<file path="src/rtl/mining_pkg.sv">
// Shared types for the block broadcast bus and per-core job payloads.
package mining_pkg;

    localparam int unsigned WORD_BITS   = 32;
    localparam int unsigned HASH_WORDS  = 8;
    localparam int unsigned STATE_BITS  = HASH_WORDS * WORD_BITS;
    localparam int unsigned BCAST_WIDTH = 352;
    localparam int unsigned MAX_TAG_BITS = 16;

    typedef struct packed {
        logic [WORD_BITS-1:0] a;
        logic [WORD_BITS-1:0] b;
        logic [WORD_BITS-1:0] c;
        logic [WORD_BITS-1:0] d;
        logic [WORD_BITS-1:0] e;
        logic [WORD_BITS-1:0] f;
        logic [WORD_BITS-1:0] g;
        logic [WORD_BITS-1:0] h;
    } hash_state_t;

    typedef struct packed {
        hash_state_t           state;
        logic [WORD_BITS-1:0]  w1;
        logic [WORD_BITS-1:0]  w2;
        logic [WORD_BITS-1:0]  w3;
        logic [WORD_BITS-1:0]  nonce;
        logic [MAX_TAG_BITS-1:0] tag;
    } job_t;

    typedef enum logic [1:0] {
        IDLE      = 2'd0,
        RUN       = 2'd1,
        EXHAUSTED = 2'd2
    } rx_state_e;

endpackage

</file>
<file path="src/rtl/core_inputs_ifc.sv">
// Block broadcast bus shared by all hashing cores.
interface core_inputs_ifc;
    import mining_pkg::*;

    logic                 valid;
    logic                 newblock;
    hash_state_t          hashstate;
    logic [WORD_BITS-1:0] w1;
    logic [WORD_BITS-1:0] w2;
    logic [WORD_BITS-1:0] w3;

    modport reader (input valid, newblock, hashstate, w1, w2, w3);
    modport writer (output valid, newblock, hashstate, w1, w2, w3);
endinterface

</file>
<file path="src/rtl/core_input_receiver_nonce_stepper.sv">
// Interleaved nonce counter: loads the core index, strides by NCORES, flags the last nonce.
module nonce_stepper #(
    parameter int unsigned NCORES     = 4,
    parameter int unsigned CORE_INDEX = 0,
    parameter int unsigned NONCE_BITS = 32
) (
    input  logic                  clk,
    input  logic                  rst,
    input  logic                  load,
    input  logic                  advance,
    output logic [NONCE_BITS-1:0] nonce,
    output logic                  last_c
);

    logic [NONCE_BITS:0] sum_c;

    // One extra bit so the carry marks the end of the nonce space.
    assign sum_c  = {1'b0, nonce} + (NONCE_BITS+1)'(NCORES);
    assign last_c = sum_c[NONCE_BITS];

    always_ff @(posedge clk or posedge rst) begin
        if (rst) begin
            nonce <= '0;
        end else if (load) begin
            nonce <= NONCE_BITS'(CORE_INDEX);
        end else if (advance) begin
            nonce <= sum_c[NONCE_BITS-1:0];
        end
    end

endmodule

</file>
<file path="src/rtl/core_input_receiver.sv">
// Per-core broadcast consumer: captures a new block and issues that core's nonce jobs.
module core_input_receiver
    import mining_pkg::*;
#(
    parameter int unsigned NCORES     = 4,
    parameter int unsigned CORE_INDEX = 0,
    parameter int unsigned NONCE_BITS = 32,
    parameter int unsigned TAG_BITS   = 4
) (
    input  logic                  clk,
    input  logic                  rst,
    core_inputs_ifc.reader        broadcast,
    input  logic                  core_stall,
    output logic                  job_valid,
    output logic [STATE_BITS-1:0] job_state,
    output logic [WORD_BITS-1:0]  job_w1,
    output logic [WORD_BITS-1:0]  job_w2,
    output logic [WORD_BITS-1:0]  job_w3,
    output logic [WORD_BITS-1:0]  job_nonce,
    output logic [TAG_BITS-1:0]   job_block_id,
    output logic                  exhausted
);

    localparam int unsigned W1_LSB = 2 * WORD_BITS;
    localparam int unsigned W2_LSB = WORD_BITS;

    rx_state_e               state_q;
    rx_state_e               state_d;
    logic                    capture_c;
    logic                    load_c;
    logic                    advance_c;
    logic                    last_c;
    logic [NONCE_BITS-1:0]   nonce_q;
    logic [BCAST_WIDTH-1:0]  active_q;
    logic [TAG_BITS-1:0]     block_id_q;
    logic                    job_valid_q;
    logic                    exhausted_q;

    assign capture_c = broadcast.valid && broadcast.newblock;

    always_ff @(posedge clk or posedge rst) begin
        if (rst) begin
            state_q <= IDLE;
        end else begin
            state_q <= state_d;
        end
    end

    // A capture wins over any same-cycle advance or exhaustion.
    always_comb begin
        state_d   = state_q;
        load_c    = 1'b0;
        advance_c = 1'b0;
        if (capture_c) begin
            state_d = RUN;
            load_c  = 1'b1;
        end else begin
            case (state_q)
                RUN: begin
                    if (!core_stall) begin
                        if (last_c) begin
                            state_d = EXHAUSTED;
                        end else begin
                            advance_c = 1'b1;
                        end
                    end
                end
                default: begin
                end
            endcase
        end
    end

    always_ff @(posedge clk or posedge rst) begin
        if (rst) begin
            active_q    <= '0;
            block_id_q  <= '0;
            job_valid_q <= 1'b0;
            exhausted_q <= 1'b0;
        end else begin
            job_valid_q <= (state_d == RUN);
            exhausted_q <= (state_d == EXHAUSTED);
            if (capture_c) begin
                active_q   <= {broadcast.hashstate, broadcast.w1, broadcast.w2, broadcast.w3};
                block_id_q <= block_id_q + TAG_BITS'(1);
            end
        end
    end

    nonce_stepper #(
        .NCORES     (NCORES),
        .CORE_INDEX (CORE_INDEX),
        .NONCE_BITS (NONCE_BITS)
    ) u_stepper (
        .clk     (clk),
        .rst     (rst),
        .load    (load_c),
        .advance (advance_c),
        .nonce   (nonce_q),
        .last_c  (last_c)
    );

    assign job_valid    = job_valid_q;
    assign exhausted    = exhausted_q;
    assign job_state    = active_q[BCAST_WIDTH-1 -: STATE_BITS];
    assign job_w1       = active_q[W1_LSB +: WORD_BITS];
    assign job_w2       = active_q[W2_LSB +: WORD_BITS];
    assign job_w3       = active_q[0 +: WORD_BITS];
    assign job_nonce    = WORD_BITS'(nonce_q);
    assign job_block_id = block_id_q;

endmodule
</file>
<file path="src/flat_wrapper.sv">
// flat-port wrapper written by rule: the top's interface ports become plain ports
module core_input_receiver_flat import mining_pkg::*;
#(
    parameter int unsigned NCORES     = 4,
    parameter int unsigned CORE_INDEX = 0,
    parameter int unsigned NONCE_BITS = 32,
    parameter int unsigned TAG_BITS   = 4
)
  (clk, rst, core_stall, job_valid, job_state, job_w1, job_w2, job_w3, job_nonce, job_block_id, exhausted, broadcast_valid, broadcast_newblock, broadcast_hashstate, broadcast_w1, broadcast_w2, broadcast_w3);
  core_inputs_ifc broadcast_i ();
  input  logic clk;
  input  logic rst;
  input  logic core_stall;
  output logic job_valid;
  output logic [STATE_BITS-1:0] job_state;
  output logic [WORD_BITS-1:0] job_w1;
  output logic [WORD_BITS-1:0] job_w2;
  output logic [WORD_BITS-1:0] job_w3;
  output logic [WORD_BITS-1:0] job_nonce;
  output logic [TAG_BITS-1:0] job_block_id;
  output logic exhausted;
  input wire logic [$bits(broadcast_i.valid)-1:0] broadcast_valid;
  input wire logic [$bits(broadcast_i.newblock)-1:0] broadcast_newblock;
  input wire logic [$bits(broadcast_i.hashstate)-1:0] broadcast_hashstate;
  input wire logic [$bits(broadcast_i.w1)-1:0] broadcast_w1;
  input wire logic [$bits(broadcast_i.w2)-1:0] broadcast_w2;
  input wire logic [$bits(broadcast_i.w3)-1:0] broadcast_w3;
  assign broadcast_i.valid = broadcast_valid;
  assign broadcast_i.newblock = broadcast_newblock;
  assign broadcast_i.hashstate = broadcast_hashstate;
  assign broadcast_i.w1 = broadcast_w1;
  assign broadcast_i.w2 = broadcast_w2;
  assign broadcast_i.w3 = broadcast_w3;
  core_input_receiver #(.NCORES(NCORES), .CORE_INDEX(CORE_INDEX), .NONCE_BITS(NONCE_BITS), .TAG_BITS(TAG_BITS)) u_core (.clk(clk), .rst(rst), .broadcast(broadcast_i), .core_stall(core_stall), .job_valid(job_valid), .job_state(job_state), .job_w1(job_w1), .job_w2(job_w2), .job_w3(job_w3), .job_nonce(job_nonce), .job_block_id(job_block_id), .exhausted(exhausted));
endmodule
</file>
<file path="config.mk">
export PLATFORM = ihp-sg13g2
export DESIGN_NAME = core_input_receiver_flat
export DESIGN_NICKNAME = d
export VERILOG_FILES = /design/src/rtl/mining_pkg.sv /design/src/rtl/core_inputs_ifc.sv /design/src/rtl/core_input_receiver_nonce_stepper.sv /design/src/rtl/core_input_receiver.sv /design/src/flat_wrapper.sv
export SDC_FILE = /design/constraint.sdc
export NUM_CORES = 1
export LEC_CHECK = 0
export BUFFER_PORTS_ARGS = -buffer_cell sg13g2_buf_2
export CAP_MARGIN = 5
export CORE_ASPECT_RATIO = 1.75
export CORE_MARGIN = 22
export CORE_UTILIZATION = 47
export CTS_CLUSTER_SIZE = 7
export DETAILED_ROUTE_END_ITERATION = 10
export PLACE_DENSITY = 0.79
export SLEW_MARGIN = 20
export SYNTH_ARGS = -nofsm -noshare
export SYNTH_HDL_FRONTEND = slang
export SYNTH_HIERARCHICAL = 1
export SYNTH_SLANG_ARGS = --single-unit
</file>
<file path="constraint.sdc">
create_clock -name clk -period 8 [get_ports clk]
set_input_delay 0.8 -clock clk [delete_from_list [all_inputs] [get_ports clk]]
set_output_delay 0.8 -clock clk [all_outputs]
set_load 0.005 [all_outputs]
</file>
== After elaboration in Yosys (flattened, before gate mapping) ==
Index checks and enable logic that the tools add are counted.

* $add $sub $neg: 2
* Eq/ne operators: 3
* Muxes and demuxes: 11
* Reductions and logical operators: 2

{| class="wikitable"
|+ Operators with widths
! cell !! number
|-
| $mux W32 || 2
|-
| $add A32 B3 Y33 const B || 1
|-
| $mux W2 || 4
|-
| $mux W1 || 5
|-
| $add A4 B1 Y4 const B || 1
|-
| $eq A2 B1 Y1 const B || 2
|-
| $eq A2 B2 Y1 const B || 1
|-
| $reduce_bool A2 Y1 || 1
|-
| $logic_and A1 B1 Y1 || 1
|}

* Register bits: 392
* Input port bits: 357
* Output and inout bits: 390
* Logic and storage cells: 24

== Longest topological paths before layout ==
Gate-level depths: netlist (run 1).

* Depth after elaboration: 7
* Depth in mapped cells: 11
* Mapped depth without buffers: 8

== Hierarchy ==
The synthesis (run 1) kept the hierarchy.

{| class="wikitable"
|+ By module, submodules not included
! module !! times used !! cells an instance !! area an instance (µm²) !! sequential area each (µm²)
|-
| core_input_receiver || 1 || 774 || 26004.0 || 17636.0
|-
| nonce_stepper || 1 || 184 || 3142.5 || 1469.7
|}

== Worst setup path after synthesis (run 1) ==
OpenSTA, ideal clock, no wires.

* Path type: input to register
* Start: input port broadcast_newblock
* End: register u_core.u_stepper.nonce[23]
* Setup time: 0.122 ns
* Arrival: 1.944 ns
* Data required time: 7.878 ns
* Path slack: 5.934 ns
* Stages: 9
* Buffers on the path: 2
* Cell sequence: nand2_2 -> buf_8 -> inv_4 -> nor4_1 -> and2_1 -> buf_4 -> nand2_2 -> nor4_1 -> mux2_1

* Longest elaborated chain between the ends: 3
* Elaborated cells between the ends (all ways): 5
* Those cells by class: mux: 3; reduce/logical: 2

{| class="wikitable"
|+ RTL lines
! element !! line !! RTL
|-
| start: declaration || flat_wrapper.sv:23 || <nowiki>input wire logic [$bits(broadcast_i.newblock)-1:0] broadcast_newblock;</nowiki>
|-
| $logic_and A1 B1 Y1 || core_input_receiver.sv:39 || <nowiki>assign capture_c = broadcast.valid && broadcast.newblock;</nowiki>
|-
| via u_core.capture_c || core_input_receiver.sv:29 || <nowiki>logic capture_c;</nowiki>
|-
| $mux W1 || core_input_receiver.sv:54 || <nowiki>if (capture_c) begin</nowiki>
|-
| via u_core.advance_c || core_input_receiver.sv:31 || <nowiki>logic advance_c;</nowiki>
|-
| $reduce_bool A2 Y1 (no line) || -- ||
|-
| end signal: assignment || core_input_receiver_nonce_stepper.sv:25 || <nowiki>nonce <= NONCE_BITS'(CORE_INDEX);</nowiki>
|-
| end signal: assignment || core_input_receiver_nonce_stepper.sv:27 || <nowiki>nonce <= sum_c[NONCE_BITS-1:0];</nowiki>
|-
| end: declaration || core_input_receiver_nonce_stepper.sv:11 || <nowiki>output logic [NONCE_BITS-1:0] nonce,</nowiki>
|}

The timed path passes the listed nets, and every way through them passes these cells.
A chain may end at the register's enable or synchronous reset.

== Final worst setup path (run 1) ==
* Start: input port broadcast_newblock
* End: register u_core.active_q[320]

* Longest elaborated chain between the ends: 1

{| class="wikitable"
|+ RTL lines
! element !! line !! RTL
|-
| $logic_and A1 B1 Y1 || core_input_receiver.sv:39 ||
|-
| end signal: assignment || core_input_receiver.sv:84 || <nowiki>active_q <= {broadcast.hashstate, broadcast.w1, broadcast.w2, broadcast.w3};</nowiki>
|-
| end: declaration || core_input_receiver.sv:34 || <nowiki>logic [BCAST_WIDTH-1:0] active_q;</nowiki>
|}

Every way passes these cells.

==> reports/metrics.csv, run 1 <==
stage,metric,value,unit
outcome,status,"finished, final reports clean",
pwr,Switch Pwr,0.917,mW
die,core region area,61200,sq um
clock_tree,clock sink count,390,
sta,Tcrit/Tclk final,0.326,
clock_tree,post-CTS setup buffers,0,
placed_design,# port buffers,744,
sta,Final setup viols,0,
setup_path,WP data arrival,2.77,ns
detailed_routing,detailed-router iteration count before antenna repair,7,
finish,most frequent cells in the layout,"buf_2, dfrbpq_1, mux2_1",
finish,layout net count,2205,
finish,ANT cells,0,
setup_path,CP peak stage delay,0.27,ns
placed_design,Placed Cells,1781,
setup_path,worst-path fanout max,8,
synthesis,Synth Register Bits,390,
detailed_routing,Post-DRT Antenna Nets,0,
synthesis,main flop type after synthesis,dfrbpq_1,
sta,setup TNS,0,ns
setup_path,Crit path top cell by count,buf_1,
sta,fmax,383,MHz
synthesis,synth unique cells,29,
sta,Final Hold Viols,0,
die,die area,86700,sq um
setup_path,critical path's top delay family,buffers and inverters,
setup_path,Crit path buffers/inverters,8,
finish,"non-filler cells, final",1847,
grt,first-pass GRT wire length,106000,um
grt,Tot GR Track Use,0.113,
sta,Final Slew Violations,0,
placed_design,detailed placer's ending HPWL,64300,um
detailed_routing,Routed Metal4 length,1330,um
die,Die W,232,um
finish,layout cell share with drive strength beyond 1,0.443,
synthesis,Area contributors post-synth,"dfrbpq_1, mux2_1, buf_16",
sta,RSZ-0062 raised after global routing,no,
sta,Tmin final,2.61,ns
pwr,sequential share of power,0.568,
pwr,Cell Int Power,4.45,mW
grt,vias in the first global route,12000,
synthesis,share of the synthesized area in the top cell type,0.656,
synthesis,Avg Inst Size Synth,30.4,sq um
detailed_routing,Metal2 wire length,37500,um
die,# IOs,747,
detailed_routing,DR vias/cell,5.94,
grt,largest net degree at the start of global routing,9,
setup_path,flop2flop setup slack,5.56,ns
setup_path,"Critical Path, Cell by Cell",buf_2 > nand2_2 > buf_1 > buf_1 > buf_1 > buf_1 > buf_1 > buf_1 > buf_1 > mux2_1,
clock_tree,Num CTS Buffers,65,
clock_tree,"Clk pin slew, worst setup/hold paths",0.02,ns
sta,worst clock skew,0.00377,ns
pwr,clock share of power,0.327,
clock_tree,worst skew pair latency,0.28,ns
pwr,fraction of power spent switching nets,0.171,
setup_path,crit path max-delay cell type,buf_1,
pwr,Comb power frac,0.105,
sta,pins over their fanout limit,0,
detailed_routing,final wirelength,76800,um
sta,Worst-Margin Slew,0.526,ns
synthesis,synthesized cell area,29100,sq um
sta,Slew headroom,0.790,
clock_tree,CTS resizes,0,
setup_path,critical path capture point type,register,
min_path,worst hold path type,register to register,
die,Die Ht,373,um
die,Row Count,86,
synthesis,Yosys top cell by area,dfrbpq_1,
detailed_routing,Iter 0 DRT Violations,612,
clock_tree,htree depth,3,
pwr,LEAKAGE,1810,nW
placed_design,gpl congestion,0.699,
job,max-cap viol count,0,
clock_tree,maximum root-to-sink buffer count,3,
finish,"commonest non-fill, non-tap cell in the layout",buf_2,
die,n_taps,0,
synthesis,cell count after synthesis,958,
synthesis,"Seq/Total Area, Yosys",0.656,
finish,Syn-to-layout area delta,30.1,%
pwr,Pwr per Cell Area,142,nW/um^2
detailed_routing,DR WL Metal3,37900,um
setup_path,"Worst Path Class, Setup",primary input to register,
clock_tree,hold-fix buffers at CTS,0,
clock_tree,CTS tree,built,
pwr,Max rail drop VDD,0.00233,V
grt,remaining global-route overflow,0,
die,Initial Util,0.477,
synthesis,Yosys warning count,5,
setup_path,Startpoint Class,primary input,
detailed_routing,via count,11000,
grt,antenna violations before repair,0,
detailed_routing,DRC errors left,0,
setup_path,required time worst endpoint,8.16,ns
detailed_routing,DR WL/cell,41.6,um
clock_tree,Clock Root Buffer,buf_16,
## through the flow
| step | util | hold WS (ns) | area, sq um | power [mW] | setup WS [ns] |
|---|---|---|---|---|---|
| 2_1_floorplan | - | 0.268 | 29200 | 3.34 | 0.931 |
| 3_3_place_gp | 0.571 | 0.282 | 35000 | 3.60 | 5.18 |
| 3_5_place_dp | 0.571 | 0.283 | 35000 | 3.62 | 5.08 |
| 4_1_cts | 0.620 | 0.293 | 37900 | 5.37 | 5.41 |
| 5_1_grt | 0.620 | 0.311 | 37900 | 5.49 | 5.27 |
| 6_report | 0.620 | 0.293 | 37900 | 5.37 | 5.39 |
## layer usage
metal | part of all wire | GRT usage | vias to the layer above
Metal1 | - | - | 5511
Metal2 | 0.49 | 0.263 | 5256
Metal3 | 0.49 | 0.195 | 204
Metal4 | 0.017 | 0.000508 | 2
Metal5 | 0.00022 | 0 | -
## cell type report
class	count	area (sq um)
sequential	390	19100
multi-input combinational	507	8090
clock inverter	1	7.26
clock buffer	65	2950
timing repair buffer	876	7710
fill	2761	23300
inverter	6	38.1
tie	2	14.5
## cell usage after synthesis (8+ instances only)
master / count
buf_1: 8
nand2_1: 9
nand4_1: 12
nor4_1: 9
nand3_1: 8
buf_16: 38
nor2b_1: 13
mux2_1: 366
o21ai_1: 9
dfrbpq_1: 390
nor2_1: 27
## power by group through the flow
| stage | registers [mW] | clock network, mW | logic (mW) |
|---|---|---|---|
| 2_1_floorplan | 3.10 | 0 | 0.243 |
| 3_3_place_gp | 3.06 | 0 | 0.548 |
| 3_5_place_dp | 3.06 | 0 | 0.564 |
| 4_1_cts | 3.05 | 1.76 | 0.564 |
| 5_1_grt | 3.07 | 1.82 | 0.600 |
| 6_report | 3.05 | 1.76 | 0.563 |
## final timing paths
kind,from,end,cells after the start
worst max-delay path,broadcast_newblock,u_core/active_q[320],10
worst min-delay path,u_core/job_block_id[3],u_core/job_block_id[3],1
worst max register to register,u_core/u_stepper/nonce[13],u_core/u_stepper/nonce[19],10
worst min register to register,u_core/job_block_id[3],u_core/job_block_id[3],1
max in group asynchronous,rst,u_core/active_q[236],9
min in group asynchronous,rst,u_core/active_q[188],2
## logic make-up after synthesis
logic type | count (synthesis) | synth area share
flops | 390 | 0.656
mux | 366 | 0.228
simple gates | 111 | 0.0378
buf+inv | 60 | 0.0667
compound gates | 16 | 0.00498
xor+xnor | 14 | 0.00697
other cells | 1 | 0.000249
## registers in the layout, indices dropped and copies added, names as in the netlist
signal / count
u_core/active_q: 352
u_core/u_stepper/nonce: 30
u_core/job_block_id: 4
u_core/state_q: 2
u_core/exhausted: 1
u_core/job_valid: 1
(Power assumes the default switching activity.)
==> run 2: changes to the inputs <==
--- a/config.mk
+++ b/config.mk
@@ -5,14 +5,15 @@
 export SDC_FILE = /design/constraint.sdc
 export NUM_CORES = 1
 export LEC_CHECK = 0
+export ABC_AREA = 1
 export BUFFER_PORTS_ARGS = -buffer_cell sg13g2_buf_2
 export CAP_MARGIN = 5
 export CORE_ASPECT_RATIO = 1.75
 export CORE_MARGIN = 22
-export CORE_UTILIZATION = 47
+export CORE_UTILIZATION = 44
 export CTS_CLUSTER_SIZE = 7
 export DETAILED_ROUTE_END_ITERATION = 10
-export PLACE_DENSITY = 0.79
+export PLACE_DENSITY = 0.78
 export SLEW_MARGIN = 20
 export SYNTH_ARGS = -nofsm -noshare
 export SYNTH_HDL_FRONTEND = slang
==> constraint.sdc (replaced) <==
create_clock -name clk -period 2.4 [get_ports clk]
set_input_delay 0.24 -clock clk [delete_from_list [all_inputs] [get_ports clk]]
set_output_delay 0.24 -clock clk [all_outputs]
set_load 0.005 [all_outputs]
==> reports/metrics.csv, run 2 <==
stage,metric,value,unit,change
die,die area,91100,sq um,was 86700 sq um
sta,Slew headroom,0.890,,was 0.790
setup_path,CP startpoint,u_core/u_stepper/nonce[2],,was broadcast_newblock
detailed_routing,via count,11000,,about the same
setup_path,Startpoint Class,register,,was primary input
die,Die Ht,383,um,was 373 um
sta,Final setup viols,0,,unchanged
grt,Tot GR Track Use,0.103,,was 0.113
pwr,overall power,17.8,mW,was 5.37 mW
placed_design,Placement Setup Slack,0.133,ns,was 5.08 ns
sta,PnR worst setup slack,0.134,ns,was 5.39 ns
setup_path,total number of cells along the worst setup path,16,,was 10
finish,"commonest non-fill, non-tap cell in the layout",buf_2,,unchanged
synthesis,Synth top cells by count,"dfrbpq_1, mux2_1, inv_1, nand2_1, buf_16",,"was dfrbpq_1, mux2_1, buf_16"
grt,first-pass GRT wire length,104000,um,was 106000 um
die,n_taps,0,,unchanged
setup_path,critical path's top delay family,simple AND/OR/NAND/NOR gates,,was buffers and inverters
die,Die W,238,um,was 232 um
die,# IOs,747,,unchanged
grt,antenna violations before repair,0,,unchanged
setup_path,Crit path buffers/inverters,3,,was 8
setup_path,reg2reg path depth,16,,was 10
sta,Worst-Margin Slew,0.277,ns,was 0.526 ns
synthesis,"Seq/Total Area, Yosys",0.661,,was 0.656
sta,Tmin final,2.27,ns,
setup_path,crit path max-delay cell type,dfrbpq_1,,was buf_1
detailed_routing,DR vias/cell,5.79,,was 5.94
synthesis,synthesized cell area,28900,sq um,was 29100 sq um
finish,most frequent cells in the layout,"buf_2, dfrbpq_1, mux2_1",,unchanged
finish,max reg flops,352,,unchanged
finish,ANT cells,0,,unchanged
grt,largest net degree at the start of global routing,9,,unchanged
synthesis,Yosys warning count,5,,unchanged
setup_path,flop2flop setup slack,0.13,ns,was 5.56 ns
pwr,LEAKAGE,2050,nW,was 1810 nW
clock_tree,Num CTS Buffers,65,,unchanged
die,core region area,65100,sq um,was 61200 sq um
finish,Largest Register,u_core/active_q,,unchanged
synthesis,Yosys top cell by area,dfrbpq_1,,unchanged
sta,pins over their fanout limit,0,,unchanged
outcome,status,"finished, final reports clean",,unchanged
clock_tree,CTS tree,built,,unchanged
clock_tree,worst skew pair latency,0.28,ns,about the same
clock_tree,Clock Root Buffer,buf_16,,unchanged
setup_path,critical path capture point type,register,,unchanged
synthesis,Area contributors post-synth,"dfrbpq_1, mux2_1, buf_16",,unchanged
setup_path,"Critical Path, Cell by Cell",nand2_2 > nor3_2 > nand4_1 > nor3_2 > nand4_1 > buf_2 > nor3_2 > nand4_1 > nor3_2 > nand3_1 > nor2_2 > nor3_2 > nor2_2 > inv_1 > buf_1 > o21ai_1,,was buf_2 > nand2_2 > buf_1 > buf_1 > buf_1 > buf_1 > buf_1 > buf_1 > buf_1 > mux2_1
setup_path,CP peak stage delay,0.20,ns,was 0.27 ns
synthesis,Avg Inst Size Synth,29.2,sq um,was 30.4 sq um
finish,Syn-to-layout area delta,31.2,%,was 30.1%
clock_tree,clock sink count,390,,unchanged
synthesis,main flop type after synthesis,dfrbpq_1,,unchanged
sta,Tcrit/Tclk final,0.944,,
placed_design,area of placed instances,34900,sq um,was 35000 sq um
die,Row Count,89,,was 86
pwr,Pwr per Cell Area,470,nW/um^2,was 142 nW/um^2
synthesis,share of the synthesized area in the top cell type,0.661,,was 0.656
setup_path,Crit path top cell by count,nor3_2,,was buf_1
sta,Final Hold Viols,0,,unchanged
sta,final hold slack,0.151,ns,was 0.293 ns
finish,layout net count,2257,,was 2205
detailed_routing,DRC errors left,0,,unchanged
detailed_routing,final wirelength,73600,um,was 76800 um
finish,cell area after layout,37900,sq um,about the same
placed_design,detailed placer's ending HPWL,61800,um,was 64300 um
sta,Final Slew Violations,0,,unchanged
setup_path,R2R Path End,u_core/u_stepper/nonce[23],,was u_core/u_stepper/nonce[19]
synthesis,synth unique cells,26,,was 29
detailed_routing,DR WL/cell,38.8,um,was 41.6 um
clock_tree,htree depth,3,,unchanged
grt,remaining global-route overflow,0,,unchanged
synthesis,Synth Register Bits,390,,unchanged
setup_path,WP data arrival,2.40,ns,was 2.77 ns
detailed_routing,detailed-router iteration count before antenna repair,5,,was 7
setup_path,required time worst endpoint,2.54,ns,was 8.16 ns
synthesis,most common cell in the netlist,dfrbpq_1,,unchanged
detailed_routing,Iter 0 DRT Violations,526,,was 612
sta,worst clock skew,0.00427,ns,was 0.00377 ns
synthesis,cell count after synthesis,990,,was 958
sta,fmax,441,MHz,
min_path,worst hold path type,primary input to register,,was register to register
clock_tree,"Clk pin slew, worst setup/hold paths",0.02,ns,about the same
clock_tree,maximum root-to-sink buffer count,3,,unchanged
pwr,Max rail drop VDD,0.00549,V,was 0.00233 V
finish,"Core Util, Final",0.583,,was 0.620
setup_path,worst-path fanout max,8,,unchanged
setup_path,"Worst Path Class, Setup",register to register,,was primary input to register
setup_path,crit path to,u_core/u_stepper/nonce[23],,was u_core/active_q[320]
finish,layout cell share with drive strength beyond 1,0.440,,was 0.443
die,Initial Util,0.444,,was 0.477
grt,vias in the first global route,12100,,was 12000
job,max-cap viol count,0,,unchanged
setup_path,RR Startpoint,u_core/u_stepper/nonce[2],,was u_core/u_stepper/nonce[13]
placed_design,gpl congestion,0.678,,was 0.699
detailed_routing,Post-DRT Antenna Nets,0,,unchanged
placed_design,# port buffers,744,,unchanged
run 2: cell types whose count changed in the layout (fill, tap and decap cells not counted), sizes merged, moves of 14 or more:
cell   delta
inv      +43
mux2     -14
nand2    +38
nand3    +17
o21ai    +18
run 2: how the worst min path moves through the flow:
stage,start,to,slack [ns],cells past startpoint
2_1_floorplan,u_core/job_block_id[1],u_core/job_block_id[1],0.28,2
3_3_place_gp,u_core/job_block_id[1],u_core/job_block_id[1],0.29,2
3_5_place_dp,u_core/job_block_id[1],u_core/job_block_id[1],0.29,2
4_1_cts,broadcast_hashstate[217],u_core/active_q[313],0.09,2
5_1_grt,broadcast_w2[4],u_core/active_q[36],0.08,2
6_report,broadcast_hashstate[249],u_core/active_q[345],0.15,2
run 2: logic make-up (layout without fill, tap and decap cells):
group,Yosys count,after routing,synth area share
AO/OA/AOI/OAI,37,37,0.0118
XOR/XNOR,3,3,0.00151
buffers and inverters,94,1002,0.0716
flip-flops,390,390,0.661
multiplexers,352,352,0.221
other,1,2,0.000251
AND/OR/NAND/NOR,113,113,0.0334
run 2: routing by layer:
metal,track usage,routed length [um],part of all wire
Metal5,0,6,0.000082
Metal3,0.169,34100,0.46
Metal2,0.252,38400,0.52
Metal4,0.00185,1120,0.015
run 2: power breakdown:
| part | total, mW | internal, mW | switching, mW |
|---|---|---|---|
| registers | 10.1 | 9.79 | 0.334 |
| clock network | 5.83 | 3.93 | 1.90 |
| logic | 1.88 | 1.11 | 0.774 |
| total | 17.8 | 14.8 | 3.01 |
run 2: metrics by stage:
step	cells	setup TNS, ns
2_1_floorplan	991	0
3_3_place_gp	1831	0
3_5_place_dp	1831	0
4_1_cts	1897	0
5_1_grt	1899	-0.167
6_report	1899	0
run 2: repair_timing:
item,4_1_cts,5_1_grt
hold buffers,0,0
endpoints found under the setup margin,0,24
resized for setup,0,6
setup buffers,0,2
run 2: layout make-up:
type,count,area (sq um)
timing repair buffer,887,7820
inverter,49,278
clock inverter,1,7.26
tie,2,14.5
sequential,390,19100
fill,3110,27100
clock buffer,65,2950
multi-input combinational,505,7760
run 2: worst register-to-register path, stage delays in order, from the launching register on:
cell and delay (ns):
dfrbpq_1 0.20, nand2_2 0.10, nor3_2 0.10, nand4_1 0.19, nor3_2 0.16, nand4_1 0.14, buf_2 0.12, nor3_2 0.09
nand4_1 0.15, nor3_2 0.11, nand3_1 0.15, nor2_2 0.10, nor3_2 0.09, nor2_2 0.07, inv_1 0.07, buf_1 0.16
o21ai_1 0.13
==> run 3: changes to the inputs <==
--- a/config.mk
+++ b/config.mk
@@ -13,6 +13,7 @@
 export CORE_UTILIZATION = 44
 export CTS_CLUSTER_SIZE = 7
 export DETAILED_ROUTE_END_ITERATION = 10
+export GPL_TIMING_DRIVEN = 0
 export PLACE_DENSITY = 0.78
 export SLEW_MARGIN = 20
 export SYNTH_ARGS = -nofsm -noshare
==> reports/metrics.csv, run 3 (synthesis results as in run 2) <==
stage,metric,value,unit,change
placed_design,# port buffers,744,,unchanged
clock_tree,Clock Root Buffer,buf_16,,unchanged
sta,Final Hold Viols,0,,unchanged
detailed_routing,DRC errors left,0,,unchanged
finish,max reg flops,352,,unchanged
sta,pins over their fanout limit,0,,unchanged
sta,Final setup viols,0,,unchanged
sta,RSZ-0062 raised after global routing,yes,,
pwr,Pwr per Cell Area,453,nW/um^2,was 470 nW/um^2
sta,Tcrit/Tclk final,0.959,,was 0.944
setup_path,Crit path top cell by count,nor3_2,,unchanged
sta,worst clock skew,0.00409,ns,was 0.00427 ns
finish,"commonest non-fill, non-tap cell in the layout",buf_2,,unchanged
setup_path,CP startpoint,u_core/u_stepper/nonce[2],,unchanged
setup_path,RR Startpoint,u_core/u_stepper/nonce[2],,unchanged
clock_tree,CTS tree,built,,unchanged
setup_path,WP data arrival,2.44,ns,was 2.40 ns
setup_path,"Critical Path, Cell by Cell",nand2_2 > nor3_2 > nand4_1 > buf_1 > nor3_2 > nand4_1 > nor3_2 > nand4_1 > nor3_2 > nand3_1 > nor2_2 > nor3_2 > nor2_2 > buf_8 > inv_4 > buf_2 > buf_4 > o21ai_1,,was nand2_2 > nor3_2 > nand4_1 > nor3_2 > nand4_1 > buf_2 > nor3_2 > nand4_1 > nor3_2 > nand3_1 > nor2_2 > nor3_2 > nor2_2 > inv_1 > buf_1 > o21ai_1
setup_path,"Worst Path Class, Setup",register to register,,unchanged
detailed_routing,Metal2 wire length,40100,um,was 38400 um
min_path,worst hold path type,primary input to register,,unchanged
clock_tree,maximum root-to-sink buffer count,3,,unchanged
finish,most frequent cells in the layout,"buf_2, dfrbpq_1, mux2_1",,unchanged
die,# IOs,747,,unchanged
die,Die Ht,383,um,unchanged
setup_path,CP peak stage delay,0.19,ns,was 0.20 ns
placed_design,detailed placer's ending HPWL,64300,um,was 61800 um
pwr,overall power,18.0,mW,was 17.8 mW
clock_tree,worst skew pair latency,0.28,ns,about the same
grt,largest net degree at the start of global routing,9,,unchanged
setup_path,required time worst endpoint,2.54,ns,about the same
min_path,Hold Path Sink,u_core/active_q[318],,was u_core/active_q[345]
sta,Tmin final,2.30,ns,was 2.27 ns
detailed_routing,Routed Metal4 length,1230,um,was 1120 um
detailed_routing,final wirelength,77800,um,was 73600 um
clock_tree,Num CTS Buffers,65,,unchanged
detailed_routing,DR vias/cell,5.84,,was 5.79
grt,Tot GR Track Use,0.109,,was 0.103
grt,remaining global-route overflow,0,,unchanged
setup_path,R2R Path End,u_core/u_stepper/nonce[23],,unchanged
grt,Metal4 Use GR,0.000855,,was 0.00185
sta,Slew headroom,0.725,,was 0.890
setup_path,flop2flop setup slack,0.1,ns,was 0.13 ns
clock_tree,htree depth,3,,unchanged
finish,layout cell share with drive strength beyond 1,0.451,,was 0.440
clock_tree,"Clk pin slew, worst setup/hold paths",0.02,ns,about the same
finish,Largest Register,u_core/active_q,,unchanged
sta,setup TNS,0,ns,unchanged
grt,antenna violations before repair,0,,unchanged
outcome,status,"finished, final reports clean",,unchanged
finish,ANT cells,0,,unchanged
finish,Syn-to-layout area delta,37.6,%,was 31.2%
sta,PnR worst setup slack,0.0979,ns,was 0.134 ns
detailed_routing,detailed-router iteration count before antenna repair,4,,was 5
die,n_taps,0,,unchanged
min_path,worst hold stages,2,,unchanged
die,die area,91100,sq um,unchanged
placed_design,gpl congestion,0.662,,was 0.678
sta,final hold slack,0.150,ns,was 0.151 ns
setup_path,Crit path buffers/inverters,5,,was 3
job,max-cap viol count,0,,unchanged
setup_path,Startpoint Class,register,,unchanged
finish,Layout fillers,2980,,was 3110
grt,GR Util Metal3,0.178,,was 0.169
setup_path,critical path's top delay family,simple AND/OR/NAND/NOR gates,,unchanged
grt,first-pass GRT wire length,109000,um,was 104000 um
detailed_routing,via count,11400,,was 11000
clock_tree,clock sink count,390,,unchanged
die,Row Count,89,,unchanged
sta,Worst-Margin Slew,0.688,ns,was 0.277 ns
min_path,Hold Startpoint,broadcast_hashstate[222],,was broadcast_hashstate[249]
sta,Final Slew Violations,0,,unchanged
pwr,Max rail drop VDD,0.00666,V,was 0.00549 V
detailed_routing,Iter 0 DRT Violations,617,,was 526
detailed_routing,DR WL/cell,39.9,um,was 38.8 um
finish,"Core Util, Final",0.611,,was 0.583
sta,fmax,434,MHz,was 441 MHz
pwr,LEAKAGE,1980,nW,was 2050 nW
detailed_routing,Post-DRT Antenna Nets,0,,unchanged
die,Die W,238,um,unchanged
setup_path,crit path max-delay cell type,dfrbpq_2,,was dfrbpq_1
placed_design,Placement Setup Slack,-0.853,ns,was 0.133 ns
detailed_routing,DR WL Metal3,36400,um,was 34100 um
setup_path,worst-path fanout max,8,,unchanged
setup_path,critical path capture point type,register,,unchanged
grt,Metal2 Use GR,0.267,,was 0.252
setup_path,reg2reg path depth,18,,was 16
grt,vias in the first global route,12300,,was 12100
grt,layer carrying the most global-route usage,Metal2,,unchanged
die,core region area,65100,sq um,unchanged
die,Initial Util,0.444,,unchanged
finish,layout net count,2308,,was 2257
run 3: stage by stage:
step,instances,area (sq um)
after floorplan,991,28900
after global placement,1735,35700
after detailed placement,1846,36500
after CTS,1949,39800
after global routing,1950,39800
final,1950,39800
run 3: worst max path at each step:
stage | endpoint | slack, ns | cells past startpoint
6_report | u_core/u_stepper/nonce[23] | 0.1 | 18
2_1_floorplan | u_core/u_stepper/nonce[18] | 0.03 | 15
4_1_cts | u_core/u_stepper/nonce[23] | 0.01 | 17
3_5_place_dp | u_core/u_stepper/nonce[23] | -0.85 | 17
3_3_place_gp | u_core/u_stepper/nonce[26] | -0.59 | 15
5_1_grt | u_core/u_stepper/nonce[10] | -0.03 | 29
run 3: metal layers:
metal   vias up  share of wire
Metal3      207           0.47
Metal1     5703              -
Metal4        2          0.016
Metal2     5475           0.52
Metal5        -        0.00012
run 3: what timing repair did:
action | CTS | global route
resized for setup | 10 | 11
pin swaps | 8 | 11
hold endpoints to repair | 0 | 0
hold buffers | 0 | 0
setup endpoints to repair | 33 | 24
setup buffers | 41 | 7
run 3: final cells by class:
| class | count | area, sq um | area share |
|---|---|---|---|
| buffer | 45 | 1800 | 0.0453 |
| clock buffer | 65 | 2950 | 0.0741 |
| clock inverter | 1 | 7.26 | 0.000182 |
| inverter | 49 | 285 | 0.00716 |
| multi-input combinational | 505 | 7760 | 0.195 |
| sequential | 390 | 19100 | 0.480 |
| tie | 2 | 14.5 | 0.000365 |
| timing repair buffer | 893 | 7860 | 0.198 |
run 3: power breakdown:
group | switching, mW | total [mW] | internal [mW]
logic | 0.821 | 2.06 | 1.24
registers | 0.321 | 10.1 | 9.79
clock network | 1.93 | 5.86 | 3.93
total | 3.07 | 18.0 | 15.0
